`src/rtl/tap_controller_if.sv`:
```
// TAP pin bundle: serial scan pins, boundary-chain controls and debug state.
// The tester side uses master, the TAP controller uses slave.
interface tap_controller_if;
    logic       tms;
    logic       tdi;
    logic       tdo;
    logic       tdo_en;
    logic       bsr_tdo;
    logic       bsr_shift;
    logic       bsr_clk_en;
    logic       bsr_update;
    logic       bsr_mode;
    logic [3:0] state;

    modport master (
        output tms, tdi, bsr_tdo,
        input  tdo, tdo_en, bsr_shift, bsr_clk_en, bsr_update, bsr_mode, state
    );

    modport slave (
        input  tms, tdi, bsr_tdo,
        output tdo, tdo_en, bsr_shift, bsr_clk_en, bsr_update, bsr_mode, state
    );
endinterface

```
`src/rtl/tap_controller.sv`:
```
// IEEE 1149.1 TAP controller: 16-state FSM, 4-bit IR, IDCODE/BYPASS DRs, boundary-chain control.
// Latency: state/shift on rising TCK, tdo/tdo_en on falling TCK; no backpressure (TCK-paced).
module tap_controller #(
    parameter logic [31:0] IDCODE = 32'h1000_0001
) (
    input  logic            clk,
    input  logic            trst_n,
    tap_controller_if.slave tap
);

    localparam logic [3:0] TLR    = 4'd0;
    localparam logic [3:0] RTI    = 4'd1;
    localparam logic [3:0] SEL_DR = 4'd2;
    localparam logic [3:0] CAP_DR = 4'd3;
    localparam logic [3:0] SH_DR  = 4'd4;
    localparam logic [3:0] EX1_DR = 4'd5;
    localparam logic [3:0] PAU_DR = 4'd6;
    localparam logic [3:0] EX2_DR = 4'd7;
    localparam logic [3:0] UPD_DR = 4'd8;
    localparam logic [3:0] SEL_IR = 4'd9;
    localparam logic [3:0] CAP_IR = 4'd10;
    localparam logic [3:0] SH_IR  = 4'd11;
    localparam logic [3:0] EX1_IR = 4'd12;
    localparam logic [3:0] PAU_IR = 4'd13;
    localparam logic [3:0] EX2_IR = 4'd14;
    localparam logic [3:0] UPD_IR = 4'd15;

    localparam logic [3:0] OP_EXTEST = 4'b0000;
    localparam logic [3:0] OP_SAMPLE = 4'b0001;
    localparam logic [3:0] OP_IDCODE = 4'b0010;

    localparam logic [3:0] IR_CAPTURE = 4'b0101;

    // Bit 0 of an IEEE ID code is always 1; guard against a bad override.
    localparam logic [31:0] ID_VALUE = {IDCODE[31:1], 1'b1};

    logic        rst_n;
    logic [3:0]  state_q;
    logic [3:0]  state_nxt;
    logic [3:0]  ir_q;
    logic [3:0]  ir_sr;
    logic [31:0] id_sr;
    logic        bypass_q;
    logic        sel_bsr;
    logic        sel_id;
    logic        sel_byp;
    logic        dr_tdo;
    logic        tdo_q;
    logic        tdo_en_q;
    logic        bsr_update_q;

    // Assert asynchronously, release after one TCK so the FSM first moves on the second edge.
    always_ff @(posedge clk or negedge trst_n) begin
        if (!trst_n) begin
            rst_n <= 1'b0;
        end else begin
            rst_n <= 1'b1;
        end
    end

    always_comb begin
        state_nxt = state_q;
        case (state_q)
            TLR:     state_nxt = tap.tms ? TLR    : RTI;
            RTI:     state_nxt = tap.tms ? SEL_DR : RTI;
            SEL_DR:  state_nxt = tap.tms ? SEL_IR : CAP_DR;
            CAP_DR:  state_nxt = tap.tms ? EX1_DR : SH_DR;
            SH_DR:   state_nxt = tap.tms ? EX1_DR : SH_DR;
            EX1_DR:  state_nxt = tap.tms ? UPD_DR : PAU_DR;
            PAU_DR:  state_nxt = tap.tms ? EX2_DR : PAU_DR;
            EX2_DR:  state_nxt = tap.tms ? UPD_DR : SH_DR;
            UPD_DR:  state_nxt = tap.tms ? SEL_DR : RTI;
            SEL_IR:  state_nxt = tap.tms ? TLR    : CAP_IR;
            CAP_IR:  state_nxt = tap.tms ? EX1_IR : SH_IR;
            SH_IR:   state_nxt = tap.tms ? EX1_IR : SH_IR;
            EX1_IR:  state_nxt = tap.tms ? UPD_IR : PAU_IR;
            PAU_IR:  state_nxt = tap.tms ? EX2_IR : PAU_IR;
            EX2_IR:  state_nxt = tap.tms ? UPD_IR : SH_IR;
            UPD_IR:  state_nxt = tap.tms ? SEL_DR : RTI;
            default: state_nxt = TLR;
        endcase
    end

    always_ff @(posedge clk or negedge rst_n) begin
        if (!rst_n) begin
            state_q <= TLR;
        end else begin
            state_q <= state_nxt;
        end
    end

    // IR is forced on the edge entering TLR so it already reads IDCODE while in TLR.
    always_ff @(posedge clk or negedge rst_n) begin
        if (!rst_n) begin
            ir_sr <= IR_CAPTURE;
            ir_q  <= OP_IDCODE;
        end else begin
            if (state_q == CAP_IR) begin
                ir_sr <= IR_CAPTURE;
            end else if (state_q == SH_IR) begin
                ir_sr <= {tap.tdi, ir_sr[3:1]};
            end
            if (state_nxt == TLR) begin
                ir_q <= OP_IDCODE;
            end else if (state_q == UPD_IR) begin
                ir_q <= ir_sr;
            end
        end
    end

    assign sel_bsr = (ir_q == OP_EXTEST) || (ir_q == OP_SAMPLE);
    assign sel_id  = (ir_q == OP_IDCODE);
    assign sel_byp = !sel_bsr && !sel_id;

    always_ff @(posedge clk or negedge rst_n) begin
        if (!rst_n) begin
            id_sr    <= ID_VALUE;
            bypass_q <= 1'b0;
        end else begin
            if (sel_id && (state_q == CAP_DR)) begin
                id_sr <= ID_VALUE;
            end else if (sel_id && (state_q == SH_DR)) begin
                id_sr <= {tap.tdi, id_sr[31:1]};
            end
            if (sel_byp && (state_q == CAP_DR)) begin
                bypass_q <= 1'b0;
            end else if (sel_byp && (state_q == SH_DR)) begin
                bypass_q <= tap.tdi;
            end
        end
    end

    // IR is stable on any edge entering UpdDR, so the current selection is the right one.
    always_ff @(posedge clk or negedge rst_n) begin
        if (!rst_n) begin
            bsr_update_q <= 1'b0;
        end else begin
            bsr_update_q <= (state_nxt == UPD_DR) && sel_bsr;
        end
    end

    always_comb begin
        dr_tdo = bypass_q;
        if (sel_bsr) begin
            dr_tdo = tap.bsr_tdo;
        end else if (sel_id) begin
            dr_tdo = id_sr[0];
        end
    end

    always_ff @(negedge clk or negedge rst_n) begin
        if (!rst_n) begin
            tdo_q    <= 1'b0;
            tdo_en_q <= 1'b0;
        end else begin
            tdo_en_q <= (state_q == SH_DR) || (state_q == SH_IR);
            case (state_q)
                SH_IR:   tdo_q <= ir_sr[0];
                SH_DR:   tdo_q <= dr_tdo;
                default: tdo_q <= 1'b0;
            endcase
        end
    end

    assign tap.tdo        = tdo_q;
    assign tap.tdo_en     = tdo_en_q;
    assign tap.bsr_clk_en = sel_bsr && ((state_q == CAP_DR) || (state_q == SH_DR));
    assign tap.bsr_shift  = sel_bsr && (state_q == SH_DR);
    assign tap.bsr_update = bsr_update_q;
    assign tap.bsr_mode   = (ir_q == OP_EXTEST);
    assign tap.state      = state_q;

endmodule
```
`src/flat_wrapper.sv`:
```
// flat-port wrapper written by rule: the top's interface ports become plain ports
module tap_controller_flat 
#(
    parameter logic [31:0] IDCODE = 32'h1000_0001
)
  (clk, trst_n, tap_tms, tap_tdi, tap_bsr_tdo, tap_tdo, tap_tdo_en, tap_bsr_shift, tap_bsr_clk_en, tap_bsr_update, tap_bsr_mode, tap_state);
  tap_controller_if tap_i ();
  input  logic clk;
  input  logic trst_n;
  input wire logic [$bits(tap_i.tms)-1:0] tap_tms;
  input wire logic [$bits(tap_i.tdi)-1:0] tap_tdi;
  input wire logic [$bits(tap_i.bsr_tdo)-1:0] tap_bsr_tdo;
  output wire logic [$bits(tap_i.tdo)-1:0] tap_tdo;
  output wire logic [$bits(tap_i.tdo_en)-1:0] tap_tdo_en;
  output wire logic [$bits(tap_i.bsr_shift)-1:0] tap_bsr_shift;
  output wire logic [$bits(tap_i.bsr_clk_en)-1:0] tap_bsr_clk_en;
  output wire logic [$bits(tap_i.bsr_update)-1:0] tap_bsr_update;
  output wire logic [$bits(tap_i.bsr_mode)-1:0] tap_bsr_mode;
  output wire logic [$bits(tap_i.state)-1:0] tap_state;
  assign tap_i.tms = tap_tms;
  assign tap_i.tdi = tap_tdi;
  assign tap_i.bsr_tdo = tap_bsr_tdo;
  assign tap_tdo = tap_i.tdo;
  assign tap_tdo_en = tap_i.tdo_en;
  assign tap_bsr_shift = tap_i.bsr_shift;
  assign tap_bsr_clk_en = tap_i.bsr_clk_en;
  assign tap_bsr_update = tap_i.bsr_update;
  assign tap_bsr_mode = tap_i.bsr_mode;
  assign tap_state = tap_i.state;
  tap_controller #(.IDCODE(IDCODE)) u_core (.clk(clk), .trst_n(trst_n), .tap(tap_i));
endmodule
```
`config.mk`:
```
export PLATFORM = asap7
export DESIGN_NAME = tap_controller_flat
export DESIGN_NICKNAME = d
export VERILOG_FILES = /design/src/rtl/tap_controller_if.sv /design/src/rtl/tap_controller.sv /design/src/flat_wrapper.sv
export SDC_FILE = /design/constraint.sdc
export NUM_CORES = 1
export LEC_CHECK = 0
export BUFFER_PORTS_ARGS = -buffer_cell BUFx2_ASAP7_75t_R
export CAP_MARGIN = 20
export CORE_MARGIN = 1
export CORE_UTILIZATION = 40
export CORNER = TC
export CTS_CLUSTER_DIAMETER = 5
export DETAILED_ROUTE_END_ITERATION = 10
export GPL_ROUTABILITY_DRIVEN = 1
export PLACE_DENSITY = 0.57
export SLEW_MARGIN = 20
export SYNTH_ARGS = -nofsm -noshare
export SYNTH_HDL_FRONTEND = slang
export SYNTH_SLANG_ARGS = --single-unit
```
`constraint.sdc`:
```
# times in ps, capacitances in fF
create_clock -name clk -period 300 [get_ports clk]
set_input_delay 45 -clock clk [delete_from_list [all_inputs] [get_ports clk]]
set_output_delay 45 -clock clk [all_outputs]
set_load 10 [all_outputs]
```
* Word-level counts from Yosys, hierarchy flattened
Index checks and enable logic that the tools add are counted.
** Word-level totals
- ROM bits :: 0
- Register bits after elaboration :: 49
- Memories :: 0
- Word-level logic and storage cells :: 74
- RAM bits :: 0
- Output and inout bits :: 10
- Latch bits :: 0
- Input port bits :: 5
** Cells by class
- Multiply operators :: 0
- Muxes and demuxes :: 24
- Divide/modulo/power cells :: 0
- Shifts and indexed selects :: 0
- Bitwise logic cells :: 0
- Add/subtract/negate cells :: 0
- Reductions and logical operators :: 23
- Equal/unequal tests :: 18
- $lt $le $gt $ge :: 0
** Operators with widths (count)
- $mux 32 :: 2
- $pmux 4 s12 :: 1
- $eq 4x4->1 const B :: 9
- $mux 4 :: 8
- $eq 4x3->1 const B :: 4
- $eq 4x2->1 const B :: 3
- $logic_not 4->1 :: 3
- $eq 4x1->1 const B :: 2
- $logic_and 1x1->1 :: 8
- $reduce_bool 2->1 :: 4
- $mux 1 :: 7
- $mux 2 :: 3
- $mux 3 :: 2
- $reduce_or 2->1 :: 2
- $logic_or 1x1->1 :: 3
- $reduce_or 3->1 :: 1
- $logic_not 1->1 :: 2
- $pmux 1 s2 :: 1

* Longest topological paths before layout
Gate-level depths: netlist of the first run.
- Depth in word-level cells :: 7
- Depth in mapped cells :: 7
- Depth with buffers taken out :: 4

==> flow_metrics.py, run 1 <==
metrics = {
    "power": {
        "p_leak_nw": 32.40,
        "ir_worst_vdd_v": 0.004386,
        "p_per_area_nw_per_um2": 18750,
        "p_total_w": 0.0008377,
    },
    "clock_tree": {
        "cts_tree": "built",
        "clock_sinks": 49,
        "htree_levels": 2,
        "cts_root_buffer": "BUFx2",
        "cts_buffer_depth": 2,
        "cts_buffers": 5,
        "clkSlewWorstSetupHoldPaths_ps": 44,
        "clk_latency_ps": 63,
    },
    "sta": {
        "setup_tns_ps": -207.8,
        "fin_ws_ps": -64.19,
        "finalClockSkew_ps": 8.372,
        "hold_viol": 0,
        "finalMaxSlewViolations": 0,
        "rsz0062_at_grt": "yes",
        "max_slew_margin_pct": 56.78,
        "setup_viol": 6,
        "max_slew.worst_pin.slew_ps": 138.3,
    },
    "synth": {
        "syn_inst": 228,
        "yosysTopAreaCell": "DFFASRHQNx1",
        "synthTopCellsByArea": "DFFASRHQNx1, OAI21x1, OR4x1",
        "ys_warn_count": 1,
        "ys_seq_area_share_pct": 51.27,
        "syn_area_um2": 36.23,
        "syn_area_per_cell_um2": 0.1589,
        "ys_types": 26,
        "synth_top_area_share_pct": 51.27,
        "synth_seq_cells": 49,
    },
    "global_routing": {
        "grt_pass1_vias": 2359,
        "track_usage_pct": 6.135,
        "grt_pass1_wl_um": 1092,
        "grt-ovfl-total": 0,
        "grt_max_degree": 44,
    },
    "final_layout": {
        "nets": 324,
        "fin_cells": 388,
        "antenna_cells": 0,
        "drive_gt1_share_pct": 26.88,
        "area_delta_synth_final_pct": 23.34,
        "final_util_pct": 51.51,
    },
    "setup_path": {
        "rrSetupSlack_ps": -39,
        "crit_type": "reg -> out",
        "start_kind": "register",
        "critPathCaptureType": "primary output",
        "crit_arrival_ps": 319,
        "cp.required_ps": 255,
        "critPathMaxFanout": 1,
    },
    "placed_design": {
        "dp.cells": 362,
        "dp.final_hpwl_um": 404.7,
        "gp_congestion": 0.5196,
        "pre_cts_slack_ps": -38.41,
        "io_buffers": 14,
    },
    "outcome": {
        "status": "complete, but fails checks",
        "failed_checks": "setup timing",
    },
    "floorplan": {
        "start_util_pct": 41.76,
        "dieArea_um2": 132.6,
        "die_h_um": 11.52,
        "core_um2": 86.75,
        "die_w_um": 11.52,
        "fp-row-count": 34,
        "ioPinCount": 15,
    },
    "route": {
        "route.m4.wl_um": 33,
        "avgRoutedWirePerCell_um": 1.634,
        "vias": 2435,
        "route.detailed.drc": 0,
        "ant_nets": 0,
        "first_iter_violations": 70,
        "wl_m3_um": 326,
        "wl_m2_um": 265,
        "drt_pass1_iterations": 3,
        "routed_via_density": 6.276,
        "wl_um": 634,
    },
    "job": {
        "cap_violations": 0,
    },
    "worst_hold_path": {
        "hold_class": "in -> async",
    },
}
-- through the flow --
stage / hold WS [ps] / cell area, um^2
2_1_floorplan: 23.84 / 38.42
3_3_place_gp: 36.26 / 41.60
6_report: 13.69 / 44.69
3_5_place_dp: 36.36 / 41.60
4_1_cts: 1.587 / 44.35
5_1_grt: 7.941 / 44.69
-- layer usage --
metal  vias to the layer above  GRT usage, %  share of wire [%]
M3                          76         12.82                 51
M2                        1401         13.88                 42
M4                          15         1.464                5.2
M6                           0             0                  0
M5                           0         1.700                1.6
M7                           -             0                  0
M1                         943             -                  -
-- cell families after synthesis --
| group | count (synthesis) | synth area share, % |
|---|---|---|
| DFF | 49 | 51.27 |
| and+or+nand+nor | 69 | 18.39 |
| xor gates and xnor gates | 2 | 0.8853 |
| other | 1 | 0.1207 |
| AOI/OAI and AO/OA | 64 | 20.36 |
| buffers and inverters | 43 | 8.974 |
-- state kept, by name (all words and copies together) (netlist names) --
register               count
u_core.bypass_q            1
u_core.id_sr              32
u_core.ir_q                4
u_core.ir_sr               4
u_core.rst_n               1
u_core.tap.bsr_update      1
u_core.tap.state           4
u_core.tap.tdo             1
u_core.tap.tdo_en          1
-- Yosys cell counts, drive strengths merged --
cell type and n:
AND2 1, AND3 3, AND4 1, AND5 4
AO21 8, AO22 3, AO221 2, AOI21 3
AOI22 3, BUF 21, DFFASRHQN 49, INV 22
NAND2 10, NOR2 8, OA21 5, OA211 8
OAI21 31, OAI22 1, OR2 4, OR3 4
OR4 34, TIEHI 1, XOR2 2
-- placed cells by master, fill, tap and decap left out, drive strengths merged, types with 4 or more instances in the layout --
| cell | count |
|---|---|
| OA211 | 8 |
| OR3 | 4 |
| TIEHI | 50 |
| INV | 25 |
| AO21 | 8 |
| OR4 | 34 |
| OA21 | 5 |
| AND5 | 4 |
| OR2 | 4 |
| BUF | 61 |
| DFFASRHQN | 49 |
| OAI21 | 31 |
| NAND2 | 10 |
| NOR2 | 8 |
-- layout make-up --
cell class / instances / area [um^2]
fill: 472 / 42.06
sequential: 49 / 18.57
multi-input combinational: 135 / 14.54
timing repair buffer: 55 / 5.584
tie: 50 / 2.187
tap: 68 / 1.983
inverter: 21 / 1.035
clock buffer: 6 / 0.5395
clock inverter: 4 / 0.2479
-- timing repair --
action / 4_1_cts / 5_1_grt
pin swaps: 6 / 7
gates resized for setup: 23 / 7
endpoints found under the hold margin: 1 / 1
endpoints found under the setup margin: 7 / 40
hold buffers: 3 / 1
setup buffers: 12 / 4
-- final timing paths --
check                                    start                    end  cells after the start
max                             u_core.tap.tdo                tap_tdo                      2
min                                     trst_n           u_core.rst_n                      4
max reg2reg                u_core.tap.state[2]         u_core.tap.tdo                      4
min reg2reg                       u_core.rst_n  u_core.tap.bsr_update                      1
max in group asynchronous         u_core.rst_n      u_core.tap.tdo_en                      1
min in group clk                       tap_tdi        u_core.ir_sr[3]                      3
-- critical path, cell delays in order (launching register included) --
cell	delay, ps
DFFASRHQNx1	58
INVx1	15
BUFx6f	24
-- report_power, final --
part / switching, W / internal [W]
sequential: 0.0000320 / 0.000200
clock: 0.0000653 / 0.0000325
combinational: 0.000287 / 0.000221
(Power assumes the default switching activity.)
==> run 2: changes to the inputs <==
--- a/config.mk
+++ b/config.mk
@@ -10,6 +10,7 @@
 export CORE_MARGIN = 1
 export CORE_UTILIZATION = 40
 export CORNER = TC
+export CTS_BUF_LIST = BUFx16f_ASAP7_75t_R
 export CTS_CLUSTER_DIAMETER = 5
 export DETAILED_ROUTE_END_ITERATION = 10
 export GPL_ROUTABILITY_DRIVEN = 1
==> run 2 against run 1 <==
Net effect:
- the flow still finishes with violations (setup timing)
- clock skew up 1.3 ps
- sequential share of layout area grew 0.42 points
- die area unchanged
- critical path type unchanged
- highest routed layer unchanged
==> flow_metrics.py, run 2 (synthesis gave the netlist of run 1 again) <==
metrics = {
    "outcome": {
        "status": "complete, but fails checks",
        "failed_checks": "setup timing",
    },
    "setup_path": {
        "crit_type": "reg -> out",
        "slowest_delay_ps": 56,
        "cp.required_ps": 255,
        "critPathCaptureType": "primary output",
        "crit_path_start": "u_core.tap.tdo",
        "cp-endpoint": "tap_tdo",
        "rrSetupSlack_ps": -26,
        "crit_buf_inv": 2,
        "r2r-start": "u_core.tap.state[3]",
        "worst-path-stages": 2,
        "critPathMaxFanout": 1,
        "crit_arrival_ps": 298,
        "rr_worst_depth": 5,
        "slowest_stage": "DFFASRHQNx1",
        "rr_endpoint": "u_core.tap.tdo",
        "start_kind": "register",
        "cpLargestDelayFamily": "flip-flops",
        "crit_chain": "INVx1 -> BUFx6f",
    },
    "global_routing": {
        "grt-ovfl-total": 0,
        "grt_max_degree": 44,
        "grt_pass1_vias": 2288,
        "grt_pass1_wl_um": 1069,
        "track_usage_pct": 6.045,
    },
    "route": {
        "route.m4.wl_um": 27,
        "ant_nets": 0,
        "first_iter_violations": 59,
        "routed_via_density": 6.229,
        "avgRoutedWirePerCell_um": 1.617,
        "vias": 2342,
        "route.detailed.drc": 0,
        "wl_m3_um": 309,
        "wl_m2_um": 256,
        "drt_pass1_iterations": 3,
        "wl_um": 608,
    },
    "clock_tree": {
        "htree_levels": 2,
        "clkSlewWorstSetupHoldPaths_ps": 14,
        "cts_buffers": 5,
        "cts_buffer_depth": 2,
        "cts_tree": "built",
        "clock_sinks": 49,
        "cts_root_buffer": "BUFx16f",
        "clk_latency_ps": 48,
    },
    "placed_design": {
        "dp.final_hpwl_um": 404.7,
        "gp_congestion": 0.5196,
        "place_area_um2": 41.60,
        "io_buffers": 14,
    },
    "sta": {
        "fin_ws_ps": -42.93,
        "finalMaxSlewViolations": 0,
        "max_slew_margin_pct": 56.69,
        "finalClockSkew_ps": 9.629,
        "setup_tns_ps": -127.4,
        "rsz0062_at_grt": "yes",
        "hold_ws_ps": 5.845,
        "setup_viol": 4,
        "hold_viol": 0,
        "max_slew.worst_pin.slew_ps": 138.6,
    },
    "floorplan": {
        "fp-row-count": 34,
        "ioPinCount": 15,
        "die_h_um": 11.52,
        "core_um2": 86.75,
        "die_w_um": 11.52,
        "dieArea_um2": 132.6,
        "start_util_pct": 41.76,
    },
    "final_layout": {
        "antenna_cells": 0,
        "drive_gt1_share_pct": 23.70,
        "final_common_cell": "TIEHIx1",
        "largest_reg_flops": 32,
        "nFillCells": 479,
        "final_util_pct": 50.99,
        "final_cell_mix": "TIEHIx1, DFFASRHQNx1, OR4x1, OAI21x1",
        "regMostFlops": "u_core.id_sr",
        "final_design_area_no_fill_um2": 44.24,
        "nets": 312,
        "area_delta_synth_final_pct": 22.09,
    },
    "power": {
        "p_leak_nw": 32.18,
        "ir_worst_vdd_v": 0.004835,
        "p_per_area_nw_per_um2": 20290,
    },
    "job": {
        "cap_violations": 0,
    },
    "worst_hold_path": {
        "hold_class": "in -> async",
    },
}
-- run 2: changes by cell type in the layout (fill, tap and decap cells not counted), moves of 4 or more --
cell	before	now
BUFx2	16	11
BUFx16f	0	5
BUFx6f	13	9
BUFx3	28	21
-- run 2: layout make-up --
class	instances	area (um^2)	share of cell area, %
Clock buffer	5	1.604	3.626
Tie cell	50	2.187	4.944
Inverter	21	1.035	2.340
Timing Repair Buffer	43	4.184	9.459
Clock inverter	5	0.3062	0.6922
Tap cell	68	1.983	4.483
Sequential cell	49	18.57	41.99
Multi-Input combinational cell	135	14.36	32.47
-- run 2: worst min path at each step --
| stage | slack (ps) | startpoint | end | depth (start not counted) |
|---|---|---|---|---|
| finish | 6 | trst_n | u_core.rst_n | 2 |
| global route | 6 | trst_n | u_core.rst_n | 2 |
| CTS | 6 | trst_n | u_core.rst_n | 2 |
| detailed placement | 36 | trst_n | u_core.rst_n | 1 |
| global placement | 36 | trst_n | u_core.rst_n | 1 |
| floorplan | 24 | trst_n | u_core.rst_n | 0 |
-- run 2: layer usage --
metal	vias to the layer above	share of wire, %	global-route usage, %
M1	919	-	-
M2	1342	42	13.69
M3	67	51	12.37
M4	14	4.4	1.793
M5	0	2.3	1.669
M6	0	0	0
M7	-	0	0
-- run 2: timing repair --
action | in CTS | in global routing
setup endpoints to repair | 6 | 12
gates cloned | 0 | 0
pin swaps | 3 | 1
hold buffers | 1 | 0
gates resized for setup | 11 | 3
endpoints found under the hold margin | 1 | 0
setup buffers | 3 | 1
-- run 2: through the flow --
step                power (W)  setup slack, ps  std cells
CTS                 0.0008993           -43.67        375
floorplan           0.0006149           -70.18        277
detailed placement  0.0006863           -38.41        362
finish              0.0008974           -42.93        376
global placement    0.0006852           -38.16        362
global route        0.0009318           -48.95        376
-- run 2: power breakdown --
| group | internal (W) | switching [W] | leakage, nW |
|---|---|---|---|
| clock network | 0.000120 | 0.0000774 | 2.84 |
| logic | 0.000188 | 0.000277 | 21.9 |
| registers | 0.000203 | 0.0000328 | 7.48 |
| total | 0.000510 | 0.000387 | 32.2 |
-- run 2: worst register-to-register path, stage delays in order (launching register included) --
cell         delay, ps
DFFASRHQNx1         57
BUFx6f              23
INVx8                7
OR3x1               28
AO221x1             34
OAI22x1             14
==> run 3: changes to the inputs <==
==> constraint.sdc (replaced) <==
# times in ps, capacitances in fF
create_clock -name clk -period 395 [get_ports clk]
set_input_delay 59.25 -clock clk [delete_from_list [all_inputs] [get_ports clk]]
set_output_delay 59.25 -clock clk [all_outputs]
set_load 10 [all_outputs]
==> run 3 against run 2 <==
Net effect:
- the run still ends with setup timing unresolved
- power fell by 28%
- utilization down 1.6 points
- global-route usage shrank 0.38 points
- design area fell by 3.1%
- hold slack worse by 1.2 ps
- routed wire length shrank 0.66%
- via count is essentially flat
- flip-flop and latch count unchanged
- register-to-register slack improved by 41 ps
- critical path type unchanged
- highest routed layer unchanged
==> flow_metrics.py, run 3 (synthesis gave the netlist of run 1 again) <==
metrics = {
    "outcome": {
        "status": "complete, but fails checks",
        "failed_checks": "setup timing",
    },
    "floorplan": {
        "die_w_um": 11.52,
        "core_um2": 86.75,
        "die_h_um": 11.52,
        "ioPinCount": 15,
        "start_util_pct": 41.76,
        "fp-row-count": 34,
        "dieArea_um2": 132.6,
    },
    "setup_path": {
        "critPathMaxFanout": 1,
        "rr_worst_depth": 5,
        "crit_type": "reg -> out",
        "cp-endpoint": "tap_tdo_en",
        "rrSetupSlack_ps": 15,
        "critPathCaptureType": "primary output",
        "rr_endpoint": "u_core.tap.tdo",
        "cp.required_ps": 336,
        "crit_path_start": "u_core.tap.tdo_en",
        "crit_arrival_ps": 345,
        "r2r-start": "u_core.tap.state[3]",
        "start_kind": "register",
    },
    "placed_design": {
        "io_buffers": 14,
        "dp.final_hpwl_um": 404.4,
        "place_area_um2": 40.90,
        "gp_congestion": 0.5101,
    },
    "route": {
        "wl_um": 604,
        "route.m4.wl_um": 29,
        "wl_m3_um": 312,
        "route.detailed.drc": 0,
        "avgRoutedWirePerCell_um": 1.655,
        "drt_pass1_iterations": 2,
        "wl_m2_um": 251,
        "routed_via_density": 6.422,
        "vias": 2344,
        "first_iter_violations": 34,
        "ant_nets": 0,
    },
    "clock_tree": {
        "cts_hold_buf": 0,
        "cts_buffers": 5,
        "clock_sinks": 49,
        "cts_root_buffer": "BUFx16f",
        "clkSlewWorstSetupHoldPaths_ps": 13,
        "cts_setup_buffers": 0,
        "cts_buffer_depth": 2,
        "clk_latency_ps": 48,
        "htree_levels": 2,
        "cts_tree": "built",
    },
    "final_layout": {
        "drive_gt1_share_pct": 20.20,
        "nets": 301,
        "final_common_cell": "TIEHIx1",
        "final_design_area_no_fill_um2": 42.87,
        "multiInputGateArea_um2": 14.36,
        "final_cell_mix": "TIEHIx1, DFFASRHQNx1, OR4x1, OAI21x1, INVx1",
        "nFillCells": 487,
        "antenna_cells": 0,
        "area_delta_synth_final_pct": 18.31,
        "seqCellArea_um2": 18.57,
        "final_util_pct": 49.41,
        "largest_reg_flops": 32,
        "regMostFlops": "u_core.id_sr",
    },
    "global_routing": {
        "grt-ovfl-total": 0,
        "grt_pass1_wl_um": 1015,
        "grt_max_degree": 47,
        "track_usage_pct": 5.662,
        "grt_pass1_vias": 2140,
    },
    "sta": {
        "hold_viol": 0,
        "rsz0062_at_grt": "yes",
        "fin_ws_ps": -9.218,
        "max_slew.worst_pin.slew_ps": 140.6,
        "hold_ws_ps": 4.648,
        "max_slew_margin_pct": 56.05,
        "finalClockSkew_ps": 9.409,
        "finalMaxSlewViolations": 0,
        "setup_viol": 2,
    },
    "power": {
        "clockPowerShare_pct": 22.8,
        "p_int_w": 0.0003626,
        "p_comb_share_pct": 49.3,
        "p_leak_nw": 29.70,
        "seqPwrFrac_pct": 27.9,
        "switching_share_pct": 43.94,
        "p_per_area_nw_per_um2": 15090,
        "power.switching_w": 0.0002842,
        "ir_worst_vdd_v": 0.004026,
    },
    "worst_hold_path": {
        "hold_class": "in -> async",
    },
    "job": {
        "cap_violations": 0,
    },
}
-- run 3: cell count changes in the layout (fill, tap and decap cells not counted) --
cell / delta
BUFx3: -5
BUFx6f: -5
BUFx4f: -2
INVx1: +2
BUFx2: +1
INVx2: -1
INVx3: -1
-- run 3: area by class of cell --
type                       instances  area share (%)
clock buffer                       5           3.741
tap                               68           4.626
sequential                        49           43.33
tie                               50           5.102
timing repair buffer              32           6.667
clock inverter                     5          0.6122
inverter                          21           2.415
multi-input combinational        135           33.50
-- run 3: worst min path at each step --
stage | start | endpoint | slack [ps] | depth (start not counted)
floorplan | trst_n | u_core.rst_n | 38 | 0
global placement | trst_n | u_core.rst_n | 50 | 1
detailed placement | trst_n | u_core.rst_n | 50 | 1
CTS | trst_n | u_core.rst_n | 5 | 1
global route | trst_n | u_core.rst_n | 5 | 1
finish | trst_n | u_core.rst_n | 5 | 1
-- run 3: through the flow --
stage,cells,power [W],setup TNS (ps),setup slack (ps)
floorplan,277,0.0004670,-25.75,-22.68
global placement,356,0.0005002,0,5.826
detailed placement,356,0.0005006,0,4.100
CTS,365,0.0006508,-18.76,-9.506
global route,365,0.0006707,-28.67,-15.06
finish,365,0.0006469,-17.99,-9.218
-- run 3: layer usage --
layer	share of wire, %	GRT usage [%]
M2	42	13.26
M3	52	11.43
M4	4.8	1.644
M5	1.8	1.329
M6	0	0
M7	0	0
-- run 3: power groups by stage --
stage          combinational, W  sequential (W)   clock (W)
3_5_place_dp           0.000316        0.000183  0.00000169
6_report               0.000319        0.000181    0.000147
2_1_floorplan          0.000284        0.000182  0.00000169
5_1_grt                0.000334        0.000183    0.000153
3_3_place_gp           0.000316        0.000183  0.00000169
4_1_cts                0.000321        0.000181    0.000149
-- run 3: critical path, cell delays in order, from the launching register on --
cell and delay, ps:
DFFASRHQNx1 55, INVx1 16, BUFx6f 24
-- run 3: timing repair --
| item | in CTS | in global routing |
|---|---|---|
| cloned | 0 | 0 |
| resized for setup | 6 | 0 |
| setup endpoints to repair | 2 | 2 |
